This run uses the ASAP7 PDK with modified .lib files. The gates' delay, capacitance and power values were changed, so the results differ from those of the original ASAP7. The other PDK files (.lef, .gds, wire RC) are unchanged.

--- src/rtl/fetch_stage.sv ---
// -----------------------------------------------------------------------------
// fetch_stage
//
// Instruction fetch for the AGC pipeline, feeding decode. Holds the software
// PC, issues read addresses (through the external address translator) to a
// synchronous-read ROM, and delivers 15-bit instruction words with their PC.
// EXTEND prefix words are absorbed and flag the following instruction.
// A one-entry skid buffer catches the single word that can return while
// decode is stalled. Flush (branch redirect) has priority over stall.
//
// Ports
//   clk          in   1   clock, all state on posedge
//   rst          in   1   synchronous, active-high reset
//   stall        in   1   decode cannot accept; hold dec_*, stop issuing
//   flush        in   1   discard in-flight work, refetch at redirect_pc
//   redirect_pc  in   12  refetch target, valid while flush=1
//   rom_en       out  1   ROM read strobe this cycle
//   rom_addr     out  12  software address to read
//   rom_rdata    in   15  ROM word, valid the cycle after rom_en=1
//   dec_valid    out  1   dec_* hold a real instruction
//   dec_instr    out  15  instruction word
//   dec_pc       out  12  software address of dec_instr
//   dec_extend   out  1   dec_instr was preceded by EXTEND
//   perf_fetched out  32  words delivered on dec_* (FETCH_PERF_CNT_EN only)
//   perf_flushed out  32  flush cycles seen       (FETCH_PERF_CNT_EN only)
//
// Configuration
//   FETCH_PERF_CNT_EN : when defined, adds the two performance counters.
// -----------------------------------------------------------------------------
module fetch_stage #(
    parameter logic [11:0] RESET_PC  = 12'o4000,
    parameter logic [14:0] EXTEND_OP = 15'o00006
) (
    input  logic        clk,
    input  logic        rst,
    input  logic        stall,
    input  logic        flush,
    input  logic [11:0] redirect_pc,
    output logic        rom_en,
    output logic [11:0] rom_addr,
    input  logic [14:0] rom_rdata,
    output logic        dec_valid,
    output logic [14:0] dec_instr,
    output logic [11:0] dec_pc,
    output logic        dec_extend
`ifdef FETCH_PERF_CNT_EN
    ,
    output logic [31:0] perf_fetched,
    output logic [31:0] perf_flushed
`endif
);

    logic [11:0] pc_q, pc_d;
    logic        inflight_v_q, inflight_v_d;
    logic [11:0] inflight_pc_q, inflight_pc_d;
    logic        ext_pend_q, ext_pend_d;

    logic        skid_v_q, skid_v_d;
    logic [14:0] skid_instr_q, skid_instr_d;
    logic [11:0] skid_pc_q, skid_pc_d;
    logic        skid_ext_q, skid_ext_d;

    logic        dec_valid_q, dec_valid_d;
    logic [14:0] dec_instr_q, dec_instr_d;
    logic [11:0] dec_pc_q, dec_pc_d;
    logic        dec_extend_q, dec_extend_d;

    logic        ret_v;
    logic        ret_ext;
    logic        ret_word;
    logic        deliver;

    always_comb begin
        // Issue side: a flush always issues its target, even during a stall.
        rom_en        = ~rst & (flush | ~stall);
        rom_addr      = flush ? redirect_pc : pc_q;
        pc_d          = rom_en ? rom_addr + 12'd1 : pc_q;
        inflight_v_d  = rom_en;
        inflight_pc_d = rom_en ? rom_addr : inflight_pc_q;

        // Return side: the word answering last cycle's issue, unless flushed.
        ret_v    = inflight_v_q & ~flush;
        ret_ext  = ret_v & (rom_rdata == EXTEND_OP);
        ret_word = ret_v & ~ret_ext;

        ext_pend_d   = ext_pend_q;
        skid_v_d     = skid_v_q;
        skid_instr_d = skid_instr_q;
        skid_pc_d    = skid_pc_q;
        skid_ext_d   = skid_ext_q;
        dec_valid_d  = dec_valid_q;
        dec_instr_d  = dec_instr_q;
        dec_pc_d     = dec_pc_q;
        dec_extend_d = dec_extend_q;
        deliver      = 1'b0;

        if (flush) begin
            skid_v_d    = 1'b0;
            ext_pend_d  = 1'b0;
            dec_valid_d = 1'b0;
        end else begin
            if (ret_ext) begin
                ext_pend_d = 1'b1;
            end

            // The skid holds the oldest word, so it drains ahead of any return.
            if (!stall && skid_v_q) begin
                dec_valid_d  = 1'b1;
                dec_instr_d  = skid_instr_q;
                dec_pc_d     = skid_pc_q;
                dec_extend_d = skid_ext_q;
                skid_v_d     = 1'b0;
                deliver      = 1'b1;
            end else if (!stall && ret_word) begin
                dec_valid_d  = 1'b1;
                dec_instr_d  = rom_rdata;
                dec_pc_d     = inflight_pc_q;
                dec_extend_d = ext_pend_q;
                ext_pend_d   = 1'b0;
                deliver      = 1'b1;
            end else if (!stall) begin
                // Nothing new (including a consumed EXTEND): do not repeat.
                dec_valid_d = 1'b0;
            end

            if (ret_word && (stall || skid_v_q)) begin
                skid_v_d     = 1'b1;
                skid_instr_d = rom_rdata;
                skid_pc_d    = inflight_pc_q;
                skid_ext_d   = ext_pend_q;
                ext_pend_d   = 1'b0;
            end
        end
    end

    always_ff @(posedge clk) begin
        if (rst) begin
            pc_q         <= RESET_PC;
            inflight_v_q <= 1'b0;
            ext_pend_q   <= 1'b0;
            skid_v_q     <= 1'b0;
            dec_valid_q  <= 1'b0;
            dec_instr_q  <= '0;
            dec_pc_q     <= '0;
            dec_extend_q <= 1'b0;
        end else begin
            pc_q         <= pc_d;
            inflight_v_q <= inflight_v_d;
            ext_pend_q   <= ext_pend_d;
            skid_v_q     <= skid_v_d;
            dec_valid_q  <= dec_valid_d;
            dec_instr_q  <= dec_instr_d;
            dec_pc_q     <= dec_pc_d;
            dec_extend_q <= dec_extend_d;
        end
    end

    // Payload registers are qualified by their valid flags and need no reset.
    always_ff @(posedge clk) begin
        inflight_pc_q <= inflight_pc_d;
        skid_instr_q  <= skid_instr_d;
        skid_pc_q     <= skid_pc_d;
        skid_ext_q    <= skid_ext_d;
    end

    assign dec_valid  = dec_valid_q;
    assign dec_instr  = dec_instr_q;
    assign dec_pc     = dec_pc_q;
    assign dec_extend = dec_extend_q;

`ifdef FETCH_PERF_CNT_EN
    logic [31:0] perf_fetched_q, perf_fetched_d;
    logic [31:0] perf_flushed_q, perf_flushed_d;

    always_comb begin
        perf_fetched_d = perf_fetched_q + {31'd0, deliver};
        perf_flushed_d = perf_flushed_q + {31'd0, flush};
    end

    always_ff @(posedge clk) begin
        if (rst) begin
            perf_fetched_q <= '0;
            perf_flushed_q <= '0;
        end else begin
            perf_fetched_q <= perf_fetched_d;
            perf_flushed_q <= perf_flushed_d;
        end
    end

    assign perf_fetched = perf_fetched_q;
    assign perf_flushed = perf_flushed_q;
`else
    logic unused_deliver;
    assign unused_deliver = deliver;
`endif

endmodule

--- config.mk ---
export PLATFORM = asap7
export DESIGN_NAME = fetch_stage
export DESIGN_NICKNAME = d
export VERILOG_FILES = /design/src/rtl/fetch_stage.sv
export SDC_FILE = /design/constraint.sdc
export NUM_CORES = 1
export LEC_CHECK = 0
export BUFFER_PORTS_ARGS = -buffer_cell BUFx2_ASAP7_75t_R
export CAP_MARGIN = 20
export CORE_AREA = 1 1 13.5 13.7
export CORNER = TC
export CTS_CLUSTER_SIZE = 16
export DETAILED_ROUTE_END_ITERATION = 8
export DIE_AREA = 0 0 14.5 14.7
export HOLD_SLACK_MARGIN = 15.0
export SLEW_MARGIN = 20
export SYNTH_ARGS = -nofsm -noshare
export SYNTH_HDL_FRONTEND = slang
export SYNTH_SLANG_ARGS = --single-unit
export TC_NLDM_LIB_FILES = /design/modified/asap7sc7p5t_AO_RVT_TT_nldm_211120.lib /design/modified/asap7sc7p5t_INVBUF_RVT_TT_nldm_220122.lib /design/modified/asap7sc7p5t_OA_RVT_TT_nldm_211120.lib /design/modified/asap7sc7p5t_SIMPLE_RVT_TT_nldm_211120.lib /design/modified/asap7sc7p5t_SEQ_RVT_TT_nldm_220123.lib
--- constraint.sdc ---
# times in ps, capacitances in fF
create_clock -name clk -period 395 [get_ports clk]
set_input_delay 79 -clock clk [delete_from_list [all_inputs] [get_ports clk]]
set_output_delay 79 -clock clk [all_outputs]
set_load 1 [all_outputs]
--- asap7_excerpts/config.mk ---
# Some lines of asap7/config.mk
# A value set with ?= is a default, which the design's own settings replace.
export DONT_USE_CELLS          = *x1p*_ASAP7* *xp*_ASAP7*
export DONT_USE_CELLS          += SDF* ICG*
export MIN_ROUTING_LAYER       ?= M2
export MIN_CLK_ROUTING_LAYER   ?= M4
export MAX_ROUTING_LAYER       ?= M7
--- asap7_excerpts/tech.lef ---
# Some lines of asap7/lef/asap7_tech_1x_201209.lef
LAYER M2
  TYPE ROUTING ;
  DIRECTION HORIZONTAL ;
  WIDTH 0.018 ;
  PITCH 0.045 0.036 ;
END M2
LAYER M3
  TYPE ROUTING ;
  DIRECTION VERTICAL ;
  PITCH 0.036 ;
  WIDTH 0.018 ;
END M3
LAYER M4
  TYPE ROUTING ;
  DIRECTION HORIZONTAL ;
  PITCH 0.048 ;
  WIDTH 0.024 ;
END M4
LAYER M5
  TYPE ROUTING ;
  DIRECTION VERTICAL ;
  PITCH 0.048 ;
  WIDTH 0.024 ;
END M5
LAYER M6
  TYPE ROUTING ;
  DIRECTION HORIZONTAL ;
  PITCH 0.064 ;
  WIDTH 0.032 ;
END M6
LAYER M7
  TYPE ROUTING ;
  DIRECTION VERTICAL ;
  PITCH 0.064 ;
  WIDTH 0.032 ;
  TYPE ROUTING ;
  DIRECTION VERTICAL ;
END M7
# Some lines of asap7/lef/asap7sc7p5t_28_R_1x_220121a.lef
SITE asap7sc7p5t
  CLASS CORE ;
  SIZE 0.054 BY 0.270 ;
END asap7sc7p5t
--- asap7_excerpts/setRC.tcl ---
# Some lines of asap7/setRC.tcl
# kohm/um and fF/um, for estimates until the routed wires are extracted.
set_layer_rc -layer M2 -resistance 4.62311E-02 -capacitance 1.84542E-01
set_layer_rc -layer M3 -resistance 3.63251E-02 -capacitance 1.53955E-01
set_layer_rc -layer M4 -resistance 2.03083E-02 -capacitance 1.89434E-01
set_layer_rc -layer M5 -resistance 1.93005E-02 -capacitance 1.71593E-01
set_layer_rc -layer M6 -resistance 1.18619E-02 -capacitance 1.76146E-01
set_layer_rc -layer M7 -resistance 1.25311E-02 -capacitance 1.47030E-01
set_wire_rc -signal -resistance 3.23151E-02 -capacitance 1.73323E-01
set_wire_rc -clock -resistance 5.13971E-02 -capacitance 1.44549E-01
--- asap7_excerpts/modified/cells.lib ---
/* modified .lib (not the original values) */
/* Excerpt of the modified library that the flow read. It holds, for a selection of cell families,
   the type with the most instances after synthesis (run 1). Some cells of the worst setup path
   after layout (run 1) are included. Delay tables are given for some arcs of that path, cut to the
   rows and columns near its slews and loads. Where several tables fit an arc's edges, the slowest
   sets its delay; tables that set no delay on this path are left out. Further tables are examples,
   with their first few index points only. All files have the units and conditions of the first.
   Other cells, attributes and tables are omitted. */
/* /design/modified/asap7sc7p5t_AO_RVT_TT_nldm_211120.lib (modified) */
library (asap7sc7p5t_AO_RVT_TT_nldm_211120) {
  delay_model : table_lookup;
  capacitive_load_unit (1,ff);
  leakage_power_unit : "1pW";
  time_unit : "1ps";
  voltage_unit : "1V";
  nom_voltage : 0.7;
  lu_table_template (delay_template_7x7_x1) {
    variable_1 : input_net_transition;
    variable_2 : total_output_net_capacitance;
  }
  cell (AO21x1_ASAP7_75t_R) {
    area : 0.08748;
    leakage_power () {
      value : 126.186;
    }
    pin (Y) {
      direction : output;
      function : "(A1 * A2) + (B)";
      max_capacitance : 46.08;
      timing () {
        related_pin : "B";
        timing_sense : positive_unate;
        timing_type : combinational;
        when : "(!A1 * A2)";
        cell_fall (delay_template_7x7_x1) {
          index_1 ("20, 40");
          index_2 ("1.44, 2.88, 5.76");
          values ( \
            "34.2843, 40.8218, 52.8311", \
            "39.7731, 46.4169, 58.4868" \
          );
        }
      }
    }
    pin (A1) {
      direction : input;
      capacitance : 0.589387;
      rise_capacitance : 0.589387;
      fall_capacitance : 0.580328;
    }
    pin (A2) {
      direction : input;
      capacitance : 0.604221;
      rise_capacitance : 0.604221;
      fall_capacitance : 0.603787;
    }
    pin (B) {
      direction : input;
      capacitance : 0.604981;
      rise_capacitance : 0.598381;
      fall_capacitance : 0.604981;
    }
  }
}
/* /design/modified/asap7sc7p5t_INVBUF_RVT_TT_nldm_220122.lib (modified) */
library (asap7sc7p5t_INVBUF_RVT_TT_nldm_211120) {
  lu_table_template (delay_template_7x7_x1) {
    variable_1 : input_net_transition;
    variable_2 : total_output_net_capacitance;
  }
  cell (BUFx2_ASAP7_75t_R) {
    area : 0.0729;
    leakage_power () {
      value : 167.804;
    }
    pin (Y) {
      direction : output;
      function : "A";
      max_capacitance : 92.16;
      timing () {
        related_pin : "A";
        timing_sense : positive_unate;
        timing_type : combinational;
        cell_fall (delay_template_7x7_x1) {
          index_1 ("20, 40, 80, 160");
          index_2 ("1.44, 2.88");
          values ( \
            "20.9742, 23.6008", \
            "26.6387, 29.411", \
            "34.4525, 37.4393", \
            "45.2697, 48.5802" \
          );
        }
      }
    }
    pin (A) {
      direction : input;
      capacitance : 0.560993;
      rise_capacitance : 0.560993;
      fall_capacitance : 0.560941;
    }
  }
  cell (INVx1_ASAP7_75t_R) {
    area : 0.04374;
    leakage_power () {
      value : 41.9502;
    }
    pin (Y) {
      direction : output;
      function : "!A";
      max_capacitance : 46.08;
      timing () {
        related_pin : "A";
        timing_sense : negative_unate;
        timing_type : combinational;
        cell_rise (delay_template_7x7_x1) {
          index_1 ("5, 10, 20");
          index_2 ("0.72, 1.44");
          values ( \
            "5.80201, 8.26665", \
            "7.30746, 9.75736", \
            "9.73829, 12.8256" \
          );
        }
      }
    }
    pin (A) {
      direction : input;
      capacitance : 0.675722;
      rise_capacitance : 0.675722;
      fall_capacitance : 0.675415;
    }
  }
}
/* /design/modified/asap7sc7p5t_OA_RVT_TT_nldm_211120.lib (modified) */
library (asap7sc7p5t_OA_RVT_TT_nldm_211120) {
  lu_table_template (delay_template_7x7_x1) {
    variable_1 : input_net_transition;
    variable_2 : total_output_net_capacitance;
  }
  power_lut_template (power_template_7x7_x1) {
    variable_1 : input_transition_time;
    variable_2 : total_output_net_capacitance;
  }
  cell (OA21x2_ASAP7_75t_R) {
    area : 0.10206;
    leakage_power () {
      value : 192.048;
    }
    pin (Y) {
      direction : output;
      function : "(A1 * B) + (A2 * B)";
      max_capacitance : 92.16;
      timing () {
        related_pin : "A1";
        timing_sense : positive_unate;
        timing_type : combinational;
        cell_rise (delay_template_7x7_x1) {
          index_1 ("5, 10, 20");
          index_2 ("1.44, 2.88");
          values ( \
            "24.8212, 29.161", \
            "26.6109, 30.9477", \
            "30.5063, 34.7773" \
          );
        }
      }
      internal_power () {
        related_pin : "B";
        when : "(!A1 * A2)";
        rise_power (power_template_7x7_x1) {
          index_1 ("5, 10, 20");
          index_2 ("1.44, 2.88");
          values ( \
            "0.137306, 0.143941", \
            "0.134378, 0.140814", \
            "0.13107, 0.13405" \
          );
        }
      }
    }
    pin (A1) {
      direction : input;
      capacitance : 0.709996;
      rise_capacitance : 0.700346;
      fall_capacitance : 0.709996;
    }
    pin (A2) {
      direction : input;
      capacitance : 0.74866;
      rise_capacitance : 0.747423;
      fall_capacitance : 0.74866;
    }
    pin (B) {
      direction : input;
      capacitance : 0.732997;
      rise_capacitance : 0.732997;
      fall_capacitance : 0.723342;
    }
  }
}
/* /design/modified/asap7sc7p5t_SIMPLE_RVT_TT_nldm_211120.lib (modified) */
library (asap7sc7p5t_SIMPLE_RVT_TT_nldm_211120) {
  lu_table_template (delay_template_7x7_x1) {
    variable_1 : input_net_transition;
    variable_2 : total_output_net_capacitance;
  }
  power_lut_template (power_template_7x7_x1) {
    variable_1 : input_transition_time;
    variable_2 : total_output_net_capacitance;
  }
  cell (AND3x1_ASAP7_75t_R) {
    area : 0.08748;
    leakage_power () {
      value : 103.783;
    }
    pin (Y) {
      direction : output;
      function : "(A * B * C)";
      max_capacitance : 46.08;
      timing () {
        related_pin : "A";
        timing_sense : positive_unate;
        timing_type : combinational;
        cell_rise (delay_template_7x7_x1) {
          index_1 ("5, 10, 20");
          index_2 ("0.72, 1.44");
          values ( \
            "21.0271, 24.6582", \
            "22.271, 25.9476", \
            "25.0225, 28.5933" \
          );
        }
      }
    }
    pin (A) {
      direction : input;
      capacitance : 0.831555;
      rise_capacitance : 0.830634;
      fall_capacitance : 0.831555;
    }
    pin (B) {
      direction : input;
      capacitance : 0.779751;
      rise_capacitance : 0.779751;
      fall_capacitance : 0.762952;
    }
    pin (C) {
      direction : input;
      capacitance : 0.778729;
      rise_capacitance : 0.778729;
      fall_capacitance : 0.760381;
    }
  }
  cell (NAND2x1_ASAP7_75t_R) {
    area : 0.08748;
    leakage_power () {
      value : 74.8131;
    }
    pin (Y) {
      direction : output;
      function : "(!A) + (!B)";
      max_capacitance : 46.08;
      timing () {
        related_pin : "A";
        timing_sense : negative_unate;
        timing_type : combinational;
        cell_rise (delay_template_7x7_x1) {
          index_1 ("5, 10");
          index_2 ("0.72, 1.44");
          values ( \
            "9.33939, 12.0072", \
            "10.8833, 13.6386" \
          );
        }
      }
      internal_power () {
        related_pin : "B";
        rise_power (power_template_7x7_x1) {
          index_1 ("5, 10, 20");
          index_2 ("0.72, 1.44, 2.88");
          values ( \
            "0.155116, 0.161286, 0.166284", \
            "0.149014, 0.153848, 0.15944", \
            "0.142977, 0.146655, 0.152227" \
          );
        }
      }
    }
    pin (A) {
      direction : input;
      capacitance : 1.0595;
      rise_capacitance : 1.0595;
      fall_capacitance : 1.02075;
    }
    pin (B) {
      direction : input;
      capacitance : 1.05965;
      rise_capacitance : 1.05806;
      fall_capacitance : 1.05965;
    }
  }
  cell (NOR2x1_ASAP7_75t_R) {
    area : 0.08748;
    leakage_power () {
      value : 110.785;
    }
    pin (Y) {
      direction : output;
      function : "(!A * !B)";
      max_capacitance : 46.08;
      timing () {
        related_pin : "A";
        timing_sense : negative_unate;
        timing_type : combinational;
        cell_fall (delay_template_7x7_x1) {
          index_1 ("40, 80");
          index_2 ("0.72, 1.44");
          values ( \
            "21.731, 26.3879", \
            "29.3837, 35.2902" \
          );
        }
      }
    }
    pin (A) {
      direction : input;
      capacitance : 1.37186;
      rise_capacitance : 1.32033;
      fall_capacitance : 1.37186;
    }
    pin (B) {
      direction : input;
      capacitance : 1.39354;
      rise_capacitance : 1.39354;
      fall_capacitance : 1.39015;
    }
  }
  cell (OR2x2_ASAP7_75t_R) {
    area : 0.08748;
    leakage_power () {
      value : 147.182;
    }
    pin (Y) {
      direction : output;
      function : "(A) + (B)";
      max_capacitance : 92.16;
      timing () {
        related_pin : "A";
        timing_sense : positive_unate;
        timing_type : combinational;
        cell_rise (delay_template_7x7_x1) {
          index_1 ("5, 10, 20");
          index_2 ("1.44, 2.88, 5.76");
          values ( \
            "22.9888, 27.1807, 34.6794", \
            "25.1808, 29.3924, 36.8946", \
            "29.3648, 33.5221, 41.0211" \
          );
        }
      }
    }
    pin (A) {
      direction : input;
      capacitance : 0.694202;
      rise_capacitance : 0.678777;
      fall_capacitance : 0.694202;
    }
    pin (B) {
      direction : input;
      capacitance : 0.713447;
      rise_capacitance : 0.713447;
      fall_capacitance : 0.711796;
    }
  }
  cell (XNOR2x2_ASAP7_75t_R) {
    area : 0.16038;
    leakage_power () {
      value : 231.806;
    }
    pin (Y) {
      direction : output;
      function : "(A * B) + (!A * !B)";
      max_capacitance : 92.16;
      timing () {
        related_pin : "A";
        timing_sense : positive_unate;
        timing_type : combinational;
        when : "B";
        cell_rise (delay_template_7x7_x1) {
          index_1 ("5, 10, 20");
          index_2 ("1.44, 2.88");
          values ( \
            "23.2379, 27.1596", \
            "24.4631, 28.3843", \
            "26.8487, 30.757" \
          );
        }
      }
    }
    pin (A) {
      direction : input;
      capacitance : 1.15746;
      rise_capacitance : 1.15239;
      fall_capacitance : 1.15746;
    }
    pin (B) {
      direction : input;
      capacitance : 1.11901;
      rise_capacitance : 1.11901;
      fall_capacitance : 0.994566;
    }
  }
}
/* /design/modified/asap7sc7p5t_SEQ_RVT_TT_nldm_220123.lib (modified) */
library (asap7sc7p5t_SEQ_RVT_TT_nldm_220123) {
  lu_table_template (delay_template_7x7) {
    variable_1 : input_net_transition;
    variable_2 : total_output_net_capacitance;
  }
  power_lut_template (passive_power_template_7x1) {
    variable_1 : input_transition_time;
  }
  cell (DFFHQNx1_ASAP7_75t_R) {
    area : 0.2916;
    leakage_power () {
      value : 351.498;
    }
    pin (QN) {
      direction : output;
      function : "IQN";
      max_capacitance : 46.08;
      timing () {
        related_pin : "CLK";
        timing_sense : non_unate;
        timing_type : rising_edge;
        cell_rise (delay_template_7x7) {
          index_1 ("10, 20, 40");
          index_2 ("2.88, 5.76, 11.52");
          values ( \
            "84.7704, 103.132, 135.748", \
            "89.2675, 107.631, 140.247", \
            "96.7315, 115.089, 147.723" \
          );
        }
      }
    }
    pin (CLK) {
      direction : input;
      capacitance : 0.598167;
      rise_capacitance : 0.597828;
      fall_capacitance : 0.598167;
      internal_power () {
        when : "(!D * !QN)";
        fall_power (passive_power_template_7x1) {
          index_1 ("5, 10, 20");
          values ( \
            "0.648436, 0.644558, 0.637892" \
          );
        }
      }
    }
    pin (D) {
      direction : input;
      capacitance : 0.704116;
      rise_capacitance : 0.704116;
      fall_capacitance : 0.70019;
    }
    ff (IQN,IQNN) {
      clocked_on : "CLK";
      next_state : "!D";
    }
  }
}
The following results are with the modified .lib, not the original.
Yosys cells after proc, flatten, opt, wreduce, memory -nomap -nowiden
Index checks and enable logic that the tools add are counted.
{"block": "word_totals", "reg_bits": 84, "inputBits": 31, "out_inout_bits": 42, "word_cells": 50}
{"block": "classes", "add_sub_neg": 1, "n_eq_ne": 2, "mux": 15, "n_bitwise": 9, "n_reduce_logical": 11}
{"cell": "$mux 12", "count": 3}
{"cell": "$mux 15", "count": 2}
{"cell": "$eq 15x3->1 const B", "count": 1}
{"cell": "$add 12x1->12 const B", "count": 1}
{"cell": "$mux 1", "count": 10}
{"cell": "$and 1x1->1", "count": 4}
{"cell": "$not 1->1", "count": 4}
{"cell": "$reduce_and 2->1", "count": 2}
{"cell": "$reduce_bool 2->1", "count": 2}
{"cell": "$logic_and 1x1->1", "count": 3}
{"cell": "$ne 3x1->1 const B", "count": 1}
{"cell": "$reduce_or 3->1", "count": 1}
{"cell": "$reduce_or 2->1", "count": 1}
{"cell": "$logic_not 1->1", "count": 1}
{"cell": "$logic_or 1x1->1", "count": 1}
{"cell": "$or 1x1->1", "count": 1}

Logic depth before layout (Yosys ltp)
Gate-level depths: netlist (run 1).
{"block": "depth", "ltp_word": 8, "depth_mapped": 9, "mapped_depth_nobuf": 6}

Least setup slack after synthesis (run 1)
No wires, ideal clock.
{"block": "synth_path", "kind": "input port to flip-flop", "startpoint": "in flush", "endpoint": "reg skid_pc_q[3]", "setup_time_ps": 27.9, "arrival_ps": 344.9, "required_ps": 367.1, "setup_slack_ps": 22.2, "cell_stages": 9, "path_buffers": 4, "cell_sequence": "BUFx2 BUFx2 NOR2x1 OAI21x1 AO21x1 BUFx2 BUFx2 NAND2x1 OA21x2"}
{"block": "synth_via", "elab_chain_cells": 7}
{"element": "from (decl)", "line_no": "37", "source": "input logic flush,"}
{"element": "$not 1->1 (no line) (*)"}
{"element": "$and 1x1->1", "line_no": "82", "source": "ret_v = inflight_v_q & ~flush;"}
{"element": "$and 1x1->1", "line_no": "83", "source": "ret_ext = ret_v & (rom_rdata == EXTEND_OP);"}
{"element": "$not 1->1", "line_no": "84", "source": "ret_word = ret_v & ~ret_ext;"}
{"element": "$and 1x1->1", "line_no": "84"}
{"element": "$logic_and 1x1->1", "line_no": "126", "source": "if (ret_word && (stall || skid_v_q)) begin"}
{"element": "$reduce_and 2->1 (no line) (*)"}
{"element": "to (signal assigned)", "line_no": "162", "source": "skid_pc_q <= skid_pc_d;"}
{"element": "to (decl)", "line_no": "60", "source": "logic [11:0] skid_pc_q, skid_pc_d;"}
Mark *: on every way between the ends. The rest lies on a longest branch, timed or not.
A chain may end at the register's enable or synchronous reset.

Worst setup path after layout (run 1)
{"block": "layout_path", "startpoint": "reg pc_q[3]", "endpoint": "out rom_addr[3]"}
{"block": "layout_via", "elab_chain_cells": 1}
{"element": "from (decl)", "line_no": "53", "source": "logic [11:0] pc_q, pc_d;"}
{"element": "from (signal assigned)", "line_no": "147", "source": "pc_q <= pc_d;"}
{"element": "$mux 12", "line_no": "76", "source": "rom_addr = flush ? redirect_pc : pc_q;"}
{"element": "to (decl)", "line_no": "40", "source": "output logic [11:0] rom_addr,"}
Every way passes these cells.

Cells and area after synthesis (run 1), for the excerpt's cell types
{"lib_cell": "DFFHQNx1", "count": 84, "area_um2": 24.494}
{"lib_cell": "NAND2x1", "count": 68, "area_um2": 5.949}
{"lib_cell": "OA21x2", "count": 58, "area_um2": 5.919}
{"lib_cell": "INVx1", "count": 57, "area_um2": 2.493}
{"lib_cell": "BUFx2", "count": 40, "area_um2": 2.916}
{"lib_cell": "NOR2x1", "count": 27, "area_um2": 2.362}
{"lib_cell": "AO21x1", "count": 24, "area_um2": 2.100}
{"lib_cell": "OR2x2", "count": 17, "area_um2": 1.487}
{"lib_cell": "XNOR2x2", "count": 5, "area_um2": 0.802}
{"lib_cell": "AND3x1", "count": 3, "area_um2": 0.262}
{"lib_cell": "types not in the excerpt (16)", "count": 100, "area_um2": 12.597}
{"lib_cell": "total", "count": 483, "area_um2": 61.382}

Worst setup path after layout (run 1), arc by arc
Loads are pin plus wire capacitance. Wire resistance can move a delay away from a plain table lookup.
{"block": "layout_launch", "kind": "flip-flop to output port", "launch_clk_at_ps": 58.6}
{"lib_cell": "DFFHQNx1", "pins": "CLK to QN", "edges": "rise to rise", "wire_delay_in_ps": 0.0, "input_transition_ps": 27.2, "fanout": 3, "output_load_fF": 3.85, "cell_delay_ps": 98.0, "t_out_ps": 156.5}
{"lib_cell": "NOR2x1", "pins": "A to Y", "edges": "rise to fall", "wire_delay_in_ps": 0.3, "input_transition_ps": 63.8, "fanout": 1, "output_load_fF": 0.67, "cell_delay_ps": 25.9, "t_out_ps": 182.8}
{"lib_cell": "AO21x1", "pins": "B to Y", "edges": "fall to fall", "wire_delay_in_ps": 0.0, "input_transition_ps": 25.1, "fanout": 5, "output_load_fF": 5.22, "cell_delay_ps": 51.7, "t_out_ps": 234.5}
{"lib_cell": "BUFx2", "pins": "A to Y", "edges": "fall to fall", "wire_delay_in_ps": 0.4, "input_transition_ps": 51.2, "fanout": 1, "output_load_fF": 1.13, "cell_delay_ps": 28.2, "t_out_ps": 263.1}
{"block": "layout_path_end", "arrival_ps": 263.2, "required_ps": 316.0, "setup_slack_ps": 52.8}

The following results are with the modified .lib, not the original.
==> load_flow_metrics.sql, run 1 <==
INSERT INTO impl_metrics (metric_group, metric, value, unit) VALUES
('status', 'run_status', 'complete, no violations', ''),
('yosys', 'postSynthCellCount', '483', ''),
('placement', 'dp.final_hpwl', '849.4', 'um'),
('die', 'placementRows', '46', ''),
('drt', 'drt_pass1_iterations', '3', ''),
('yosys', 'synthMostInstantiatedCell', 'DFFHQNx1', ''),
('grt', 'grt.overflow.total', '0', ''),
('yosys', 'yosysUniqueCellTypes', '26', ''),
('clock_network', 'cts_bufs_inserted', '9', ''),
('drt', 'm2Wirelength', '520', 'um'),
('worst_setup_path', 'crit_path_end_kind', 'output pin', ''),
('cells_and_area', 'drive_gt1_share', '42.12', '%'),
('cells_and_area', 'instances_no_fill', '638', ''),
('yosys', 'synth_ff_type', 'DFFHQNx1', ''),
('cells_and_area', 'n_antenna_cell', '0', ''),
('cells_and_area', 'register_area', '24.49', 'um^2'),
('cells_and_area', 'final.fill_count', '789', ''),
('sta', 'worst-slew-pin-transition', '112.6', 'ps'),
('sta', 'post-route-min-period', '342.2', 'ps'),
('grt', 'maximum_number_of_pins_on_one_net_before_global_route_repair', '41', ''),
('cells_and_area', 'area.growth.synth_to_final', '13.73', '%'),
('die', 'io_pins', '73', ''),
('flow_run', 'max_cap_viol_count', '0', ''),
('die', 'design.die.area', '213.2', 'um^2'),
('clock_network', 'cts_buffer_depth', '2', ''),
('drt', 'drt-wirelength-per-cell', '1.784', 'um'),
('sta', 'totalNegativeSetupSlack', '0', 'ps'),
('power', 'peakVddDrop', '2.325', 'mV'),
('die', 'die_y', '14.70', 'um'),
('grt', 'number_of_global_route_vias_before_repair', '3789', ''),
('cells_and_area', 'layout.nets', '572', ''),
('sta', 'final-max-slew-violation-count', '0', ''),
('sta', 'timing.clock.skew', '4.512', 'ps'),
('yosys', 'synth_sequential_area_ratio', '39.90', '%'),
('yosys', 'synthDominantAreaCellType', 'DFFHQNx1', ''),
('yosys', 'syn-cell-area', '61.38', 'um^2'),
('power', 'finalPower', '0.0006395', 'W'),
('drt', 'via_count', '4153', ''),
('drt', 'wl_m3', '488', 'um'),
('die', 'fp.dieW', '14.50', 'um'),
('yosys', 'mappedNetlistNets', '514', ''),
('placement', 'post_dp_cell_area', '67.96', 'um^2'),
('power', 'powerDensity', '9160', 'nW/um^2'),
('clock_network', 'count_of_buffers_added_by_post_cts_timing_repair_for_setup', '0', ''),
('yosys', 'post-synth-top-area-fraction', '39.90', '%'),
('clock_network', 'count_of_h_tree_levels_built_during_cts', '3', ''),
('worst_setup_path', 'worst_ep_required_time', '316', 'ps'),
('worst_setup_path', 'cp_slowest_stage_delay', '98', 'ps'),
('yosys', 'synth-warning-count', '1', ''),
('clock_network', 'clk_pin_slew_worst_paths', '27', 'ps'),
('cells_and_area', 'design_area', '69.81', 'um^2'),
('drt', 'm4_length', '84', 'um'),
('yosys', 'asyncSetResetFlopFracSynth', '0', '%'),
('sta', 'rsz0062_at_grt', 'no', ''),
('die', 'core_area', '154.9', 'um^2'),
('placement', 'numPortBuffers', '72', ''),
('grt', 'grt_pass1_wl', '1826', 'um'),
('placement', 'gp_congestion', '0.5280', ''),
('clock_network', 'cts-hold-fix-buffers', '0', ''),
('sta', 'report.final.setup_viol', '0', ''),
('yosys', 'ys_top_cells_by_count', '84 x DFFHQNx1, 68 x NAND2x1, 58 x OA21x2', ''),
('min_path', 'holdCritPathClass', 'in -> reg', ''),
('clock_network', 'clock_latency', '59', 'ps'),
('sta', 'worst_slew_margin_rel', '64.81', '%'),
('sta', 'maximum_operating_frequency', '2.922', 'GHz'),
('die', 'initial_core_util', '39.62', '%'),
('drt', 'drt_drc_violations_left', '0', ''),
('drt', 'vias_per_cell', '6.509', ''),
('clock_network', 'cts_root_buf', 'BUFx4', ''),
('sta', 'timing_hold_violations_final', '0', ''),
('worst_setup_path', 'worst-path-max-fanout', '5', '');
-- through the flow --
step                utilization [%]  setup WS (ps)  hold slack, ps
global placement              43.86          33.68           75.49
finish                        45.06          52.81           40.84
floorplan                         -          22.19           73.13
global route                  45.06          41.73           35.70
detailed placement            43.86          30.34           75.52
CTS                           45.06          49.35           38.15
-- layer usage --
layer	global-route usage [%]	vias up	part of all wire, %
M1	-	1736	-
M2	16.26	2198	46
M3	11.54	172	43
M4	2.178	47	7.4
M5	2.970	0	3.9
M6	0	0	0
M7	0	-	0
-- state kept, by name, summed over array words and instances (netlist names), 12 cells and up --
name and count:
dec_instr 15, pc_q 12, skid_pc_q 12, dec_pc 12, inflight_pc_q 12, skid_instr_q 15
-- cells in the final DEF, fill, tap and decap left out --
cell / n
AND2x2: 2
AND3x1: 3
AND4x1: 2
AND5x1: 1
AO21x1: 23
AO21x2: 1
AO22x1: 3
AO31x2: 1
AO32x1: 5
AOI211x1: 16
AOI21x1: 3
AOI22x1: 1
BUFx16f: 1
BUFx2: 72
BUFx3: 12
BUFx4: 9
BUFx6f: 5
DFFHQNx1: 84
INVx1: 57
INVx3: 2
INVx5: 2
INVx6: 1
NAND2x1: 68
NAND3x1: 2
NOR2x1: 27
OA211x2: 42
OA21x2: 58
OAI21x1: 6
OAI22x1: 4
OR2x2: 17
OR3x1: 8
OR4x1: 3
XNOR2x2: 5
-- cells by family (layout without fill, tap and decap cells) --
| group | after synthesis | after routing | synth area share (%) |
|---|---|---|---|
| buffers and inverters | 98 | 161 | 8.955 |
| AOI/OAI and AO/OA | 163 | 163 | 30.48 |
| DFF | 84 | 84 | 39.90 |
| and+or+nand+nor | 133 | 133 | 19.36 |
| xor gates and xnor gates | 5 | 5 | 1.306 |
-- path summary, 6_finish.rpt --
check | startpoint | depth (start not counted) | slack (ps) | to
worst max-delay path | pc_q[3] | 3 | 53 | rom_addr[3]
worst min-delay path | rom_rdata[6] | 2 | 41 | skid_instr_q[6]
worst max register to register | pc_q[4] | 5 | 58 | pc_q[10]
worst min register to register | pc_q[6] | 1 | 75 | pc_q[6]
-- power by group --
| group | switching (W) | internal, W | total (W) | leakage, nW |
|---|---|---|---|---|
| clock | 0.000108 | 0.0000635 | 0.000172 | 2.66 |
| combinational | 0.0000602 | 0.0000537 | 0.000114 | 41.9 |
| sequential | 0.0000216 | 0.000332 | 0.000354 | 28.9 |
| total | 0.000190 | 0.000449 | 0.000639 | 73.4 |
-- critical path: cells and delay by family, from the launching register on --
| family | cells | cell delay [ps] |
|---|---|---|
| AND/OR/NAND/NOR | 1 | 26 |
| flip-flops | 1 | 98 |
| buffers and inverters | 1 | 28 |
| AO/OA/AOI/OAI | 1 | 52 |
-- cell type report --
cell class	instances	share of cell area [%]
clock inverters	5	0.6683
multi-input cells	301	44.99
clock buffers	11	1.984
inverters	57	3.571
well taps	92	3.843
repair buffers	88	9.858
flip-flops and latches	84	35.09
Note: power is estimated with default switching activity, not from simulation.
==> run 2, diff against run 1 <==
- CTS_BUF_LIST: not set -> BUFx8_ASAP7_75t_R
The following results are with the modified .lib, not the original.
==> run 2 against run 1 <==
  * Cell count unchanged
  * Worst setup slack improved by 7.1 ps
  * Combinational power hardly changed
  * Highest routed layer unchanged
  * Clock skew is 1.1 ps lower
  * Register-to-register slack improved by 2 ps
  * Flip-flop and latch count did not move
  * Sequential power is essentially flat
  * Largest cell class unchanged
==> load_flow_metrics.sql, run 2 (same netlist as run 1, synthesis figures left out) <==
INSERT INTO impl_metrics (metric_group, metric, value, unit) VALUES
('power', 'p_leak', '73.97', 'nW'),
('placement', 'numPortBuffers', '72', ''),
('cells_and_area', 'drive_gt1_share', '42.12', '%'),
('drt', 'drt_iter0_drc', '89', ''),
('sta', 'maximum_operating_frequency', '2.984', 'GHz'),
('cells_and_area', 'layout.nets', '572', ''),
('die', 'core_area', '154.9', 'um^2'),
('worst_setup_path', 'worst_ep_required_time', '437', 'ps'),
('drt', 'vias_per_cell', '6.500', ''),
('flow_run', 'max_cap_viol_count', '0', ''),
('clock_network', 'clkSinkCount', '84', ''),
('clock_network', 'count_of_h_tree_levels_built_during_cts', '3', ''),
('sta', 'rsz0062_at_grt', 'no', ''),
('grt', 'track_usage', '6.679', '%'),
('die', 'die_y', '14.70', 'um'),
('sta', 'report.final.setup_viol', '0', ''),
('cells_and_area', 'instances_no_fill', '638', ''),
('die', 'design.die.area', '213.2', 'um^2'),
('min_path', 'holdCritPathClass', 'in -> reg', ''),
('drt', 'via_count', '4147', ''),
('placement', 'gp_congestion', '0.5280', ''),
('cells_and_area', 'n_antenna_cell', '0', ''),
('clock_network', 'cts_tree', 'done', ''),
('sta', 'timing_hold_violations_final', '0', ''),
('drt', 'drt_drc_violations_left', '0', ''),
('die', 'initial_core_util', '39.62', '%'),
('drt', 'postRouteAntennaNets', '0', ''),
('clock_network', 'count_of_buffers_added_by_post_cts_timing_repair_for_setup', '0', ''),
('worst_setup_path', 'crit_type', 'reg -> reg', ''),
('die', 'io_pins', '73', ''),
('die', 'placementRows', '46', ''),
('sta', 'post-route-min-period', '335.1', 'ps'),
('sta', 'totalNegativeSetupSlack', '0', 'ps'),
('worst_setup_path', 'setup.worst_path.start_class', 'flip-flop', ''),
('grt', 'grt_pass1_wl', '1829', 'um'),
('placement', 'post_dp_cell_area', '67.96', 'um^2'),
('drt', 'drt-wirelength-per-cell', '1.785', 'um'),
('sta', 'timing.clock.skew', '3.429', 'ps'),
('worst_setup_path', 'cp.arrival', '377', 'ps'),
('cells_and_area', 'mostFrequentLayoutCell', 'DFFHQNx1', ''),
('clock_network', 'cts_buffer_depth', '2', ''),
('clock_network', 'clk_pin_slew_worst_paths', '18', 'ps'),
('sta', 'worst_slew_margin_rel', '64.63', '%'),
('placement', 'place.detailed.instances', '622', ''),
('clock_network', 'clock_latency', '49', 'ps'),
('power', 'powerDensity', '9393', 'nW/um^2'),
('clock_network', 'cts_bufs_inserted', '9', ''),
('clock_network', 'cts-hold-fix-buffers', '0', ''),
('sta', 'final-max-slew-violation-count', '0', ''),
('drt', 'drt-total-wl', '1139', 'um'),
('worst_setup_path', 'worst-path-max-fanout', '4', ''),
('clock_network', 'cts_root_buf', 'BUFx8', ''),
('die', 'fp.dieW', '14.50', 'um'),
('cells_and_area', 'area.growth.synth_to_final', '14.28', '%'),
('grt', 'grt.overflow.total', '0', ''),
('placement', 'dp.final_hpwl', '849.4', 'um'),
('grt', 'maximum_number_of_pins_on_one_net_before_global_route_repair', '41', ''),
('drt', 'drt_pass1_iterations', '3', ''),
('grt', 'number_of_global_route_vias_before_repair', '3785', ''),
('sta', 'final_period_util', '84.83', '%'),
('power', 'peakVddDrop', '2.381', 'mV'),
('sta', 'worst-slew-pin-transition', '113.2', 'ps'),
('worst_setup_path', 'crit_path_end_kind', 'flip-flop', ''),
('cells_and_area', 'commonest_cells_after_routing_fill_and_taps_aside', '84 x DFFHQNx1, 72 x BUFx2, 68 x NAND2x1', ''),
('power', 'finalPower', '0.0006588', 'W'),
('cells_and_area', 'design_area', '70.14', 'um^2'),
('status', 'run_status', 'complete, no violations', ''),
('clock_network', 'cts-resized-gates', '0', '');
## run 2: through the flow
stage / util, % / worst slack (ps) / hold slack [ps]
after floorplan: - / 22.19 / 73.13
after global placement: 43.86 / 33.68 / 75.49
after global routing: 45.28 / 51.76 / 52.09
after CTS: 45.28 / 60.11 / 52.53
after detailed placement: 43.86 / 30.34 / 75.52
final: 45.28 / 59.93 / 54.58
## run 2: cell type report
cell class	count	area [um^2]
Clock buffer	9	1.575
Clock inverter	7	0.6124
Fill cell	789	84.78
Inverter	57	2.493
Multi-Input combinational cell	301	31.41
Sequential cell	84	24.49
Tap cell	92	2.683
Timing Repair Buffer	88	6.882
## run 2: worst paths after layout
path	depth (start not counted)	endpoint	slack, ps	start
worst min register to register	1	pc_q[6]	76	pc_q[6]
worst max register to register	5	pc_q[10]	60	pc_q[4]
worst min-delay path	2	skid_instr_q[6]	55	rom_rdata[6]
worst max-delay path	5	pc_q[10]	60	pc_q[4]
## run 2: worst max-delay path, stage by stage (launching register included)
cell      delay, ps
DFFHQNx1         95
OR3x1            55
AO22x1           43
OR3x1            54
OR3x1            42
AO32x1           38
## run 2: power by group
part / internal (W) / leakage [nW] / total (W) / switching (W)
combinational: 0.0000537 / 41.9 / 0.000114 / 0.0000603
sequential: 0.000334 / 28.9 / 0.000356 / 0.0000217
clock: 0.0000766 / 3.23 / 0.000189 / 0.000112
total: 0.000464 / 74.0 / 0.000659 / 0.000194
## run 2: layer usage
layer  global-route usage [%]  vias to the layer above  wire length [um]
M7                          0                        -                 0
M6                          0                        0                 0
M5                      2.911                        0                44
M4                      2.178                       44                79
M3                      11.58                      159               489
M2                      16.23                     2208               526
M1                          -                     1736                 -
==> run 3, diff against run 2 <==
- ABC_AREA: not set -> 1
- CORE_AREA: 1 1 13.5 13.7 -> 1 1 14.2 14.4
- DIE_AREA: 0 0 14.5 14.7 -> 0 0 15.2 15.4
- clock period: 395 -> 320 ps (I/O delays scaled with it)
The following results are with the modified .lib, not the original.
==> run 3 against run 2 <==
  * Core utilization fell by 0.50 points
  * Critical path depth fell by 2
  * Combinational power up 44%
==> load_flow_metrics.sql, run 3 <==
INSERT INTO impl_metrics (metric_group, metric, value, unit) VALUES
('flow_run', 'max_cap_viol_count', '0', ''),
('worst_setup_path', 'worst_ep_required_time', '256', 'ps'),
('placement', 'numPortBuffers', '72', ''),
('drt', 'postRouteAntennaNets', '0', ''),
('yosys', 'synthDominantAreaCellType', 'DFFHQNx1', ''),
('cells_and_area', 'commonest_cells_after_routing_fill_and_taps_aside', '122 x NAND2x1, 84 x DFFHQNx1, 82 x INVx1', ''),
('drt', 'drt_pass1_iterations', '2', ''),
('placement', 'gp_congestion', '0.5251', ''),
('die', 'fp.dieW', '15.20', 'um'),
('yosys', 'synthMostInstantiatedCell', 'NAND2x1', ''),
('sta', 'timing.clock.skew', '3.008', 'ps'),
('yosys', 'yosys_register_bits', '84', ''),
('clock_network', 'cts-resized-gates', '0', ''),
('die', 'design.die.area', '234.1', 'um^2'),
('status', 'run_status', 'complete, no violations', ''),
('die', 'io_pins', '73', ''),
('sta', 'worst_slack_on_hold_paths', '40.86', 'ps'),
('drt', 'top_signal_layer_used', 'M5', ''),
('drt', 'drt_drc_violations_left', '0', ''),
('grt', 'maximum_number_of_pins_on_one_net_before_global_route_repair', '32', ''),
('clock_network', 'cts_buffer_depth', '2', ''),
('placement', 'post_dp_cell_area', '75.67', 'um^2'),
('worst_setup_path', 'critical_path.cell_chain', 'NOR2x1, AO21x1, BUFx2', ''),
('sta', 'final-max-slew-violation-count', '0', ''),
('drt', 'vias_per_cell', '5.981', ''),
('sta', 'report.final.setup_viol', '0', ''),
('yosys', 'syn-cell-area', '68.29', 'um^2'),
('cells_and_area', 'area.growth.synth_to_final', '13.83', '%'),
('clock_network', 'clkSinkCount', '84', ''),
('cells_and_area', 'n_antenna_cell', '0', ''),
('grt', 'track_usage', '6.339', '%'),
('worst_setup_path', 'setup.reg_to_reg.worst_slack', '35', 'ps'),
('yosys', 'synth-warning-count', '1', ''),
('sta', 'final_period_util', '95.79', '%'),
('clock_network', 'cts_tree', 'done', ''),
('yosys', 'asyncSetResetFlopFracSynth', '0', '%'),
('die', 'placementRows', '49', ''),
('worst_setup_path', 'cp.arrival', '243', 'ps'),
('sta', 'rsz0062_at_grt', 'no', ''),
('yosys', 'synth_sequential_area_ratio', '35.87', '%'),
('placement', 'dp.final_hpwl', '856', 'um'),
('drt', 'm4_length', '100', 'um'),
('yosys', 'synthTopCellsByArea', 'DFFHQNx1 36%, NAND2x1 16%, NAND3x1 8.2%, INVx1 5.2%, AOI21x1 5.1%', ''),
('power', 'peakVddDrop', '2.671', 'mV'),
('sta', 'totalNegativeSetupSlack', '0', 'ps'),
('cells_and_area', 'utilization', '44.78', '%'),
('yosys', 'yosysUniqueCellTypes', '32', ''),
('drt', 'drt-total-wl', '1154', 'um'),
('sta', 'worst-slew-pin-transition', '130.4', 'ps'),
('grt', 'grt_pass1_wl', '1936', 'um'),
('sta', 'timing_hold_violations_final', '0', ''),
('drt', 'via_count', '4306', ''),
('clock_network', 'cts_bufs_inserted', '9', ''),
('worst_setup_path', 'critPathSlowestCell', 'DFFHQNx1', ''),
('yosys', 'synth_ff_type', 'DFFHQNx1', ''),
('worst_setup_path', 'crit_type', 'reg -> out', ''),
('clock_network', 'count_of_h_tree_levels_built_during_cts', '3', ''),
('yosys', 'mappedNetlistNets', '574', ''),
('cells_and_area', 'mostFrequentLayoutCell', 'NAND2x1', ''),
('die', 'initial_core_util', '39.34', '%'),
('yosys', 'postSynthCellCount', '543', ''),
('cells_and_area', 'layout.nets', '648', ''),
('yosys', 'syn_avg_cell_area', '0.1258', 'um^2'),
('power', 'p_leak', '76.91', 'nW'),
('worst_setup_path', 'cp_slowest_stage_delay', '87', 'ps'),
('grt', 'grt.overflow.total', '0', ''),
('sta', 'post-route-min-period', '306.5', 'ps'),
('sta', 'worst_slew_margin_rel', '59.25', '%'),
('drt', 'm2Wirelength', '517', 'um'),
('cells_and_area', 'design_area', '77.74', 'um^2'),
('clock_network', 'cts-hold-fix-buffers', '0', ''),
('power', 'powerDensity', '10620', 'nW/um^2'),
('clock_network', 'clock_latency', '49', 'ps'),
('drt', 'drt-wirelength-per-cell', '1.603', 'um'),
('min_path', 'holdCritPathClass', 'in -> reg', ''),
('worst_setup_path', 'worst-path-max-fanout', '4', ''),
('sta', 'maximum_operating_frequency', '3.262', 'GHz'),
('yosys', 'post-synth-top-area-fraction', '35.87', '%'),
('clock_network', 'count_of_buffers_added_by_post_cts_timing_repair_for_setup', '0', ''),
('cells_and_area', 'drive_gt1_share', '30.06', '%'),
('grt', 'number_of_global_route_vias_before_repair', '4161', ''),
('die', 'core_area', '173.6', 'um^2'),
('clock_network', 'cts_root_buf', 'BUFx8', ''),
('worst_setup_path', 'crit_path_end_kind', 'output pin', ''),
('worst_setup_path', 'setup.worst_path.start_class', 'flip-flop', ''),
('drt', 'wl_m3', '498', 'um'),
('power', 'finalPower', '0.0008255', 'W'),
('clock_network', 'clk_pin_slew_worst_paths', '18', 'ps'),
('worst_setup_path', 'cp_top_family', 'flip-flops', ''),
('worst_setup_path', 'critical_path_buf_inv_count', '1', ''),
('yosys', 'ys_top_cells_by_count', '122 x NAND2x1, 84 x DFFHQNx1, 81 x INVx1', ''),
('drt', 'drt_iter0_drc', '59', ''),
('die', 'die_y', '15.40', 'um');
==> run 3: cell count changes after synthesis, sizes merged, moves of 11 or more <==
cell,change
AOI211,-16
OA211,-42
NAND2,+65
NOR2,-11
OA21,-26
OAI21,+24
NAND3,+36
OR2,-13
INV,+31
AND2,+12
AOI21,+27
==> run 3: kinds of logic (layout without fill, tap and decap cells) <==
family,count (synthesis),count (layout),share of synthesized area [%]
simple gates,210,210,32.60
compound gates,123,123,19.53
flops,84,84,35.87
xor+xnor,3,3,0.7259
buf+inv,123,202,11.27
==> run 3: final timing paths <==
| path | from | endpoint | depth (start not counted) |
|---|---|---|---|
| min | rom_rdata[13] | skid_instr_q[13] | 2 |
| min reg2reg | pc_q[0] | pc_q[0] | 1 |
| max reg2reg | skid_v_q | dec_pc[11] | 6 |
| max | pc_q[9] | rom_addr[9] | 3 |
==> run 3: where the power goes <==
group	switching (W)	internal [W]	leakage [nW]
sequential	0.0000266	0.000410	28.8
combinational	0.0000955	0.0000686	45.0
clock	0.000133	0.0000917	3.06
total	0.000255	0.000570	76.9
==> run 3: per-layer routing <==
layer	global-route usage (%)	vias to the layer above
M1	-	1831
M2	15.77	2278
M3	10.93	163
M4	2.375	34
M5	2.284	0
M6	0	0
M7	0	-
==> run 3: per-stage QoR <==
stage / std cells / setup slack, ps
after floorplan: 543 / 31.58
after global placement: 704 / 12.38
after detailed placement: 704 / 6.389
after CTS: 720 / 11.18
after global routing: 720 / 4.388
final: 720 / 13.48
==> run 3: layout make-up <==
type / count / area (um^2)
Tap cell: 98 / 2.858
Sequential cell: 84 / 24.49
Fill cell: 917 / 95.86
Clock buffer: 9 / 1.575
Timing Repair Buffer: 98 / 8.106
Multi-Input combinational cell: 336 / 36.10
Inverter: 88 / 4.112
Clock inverter: 7 / 0.4957
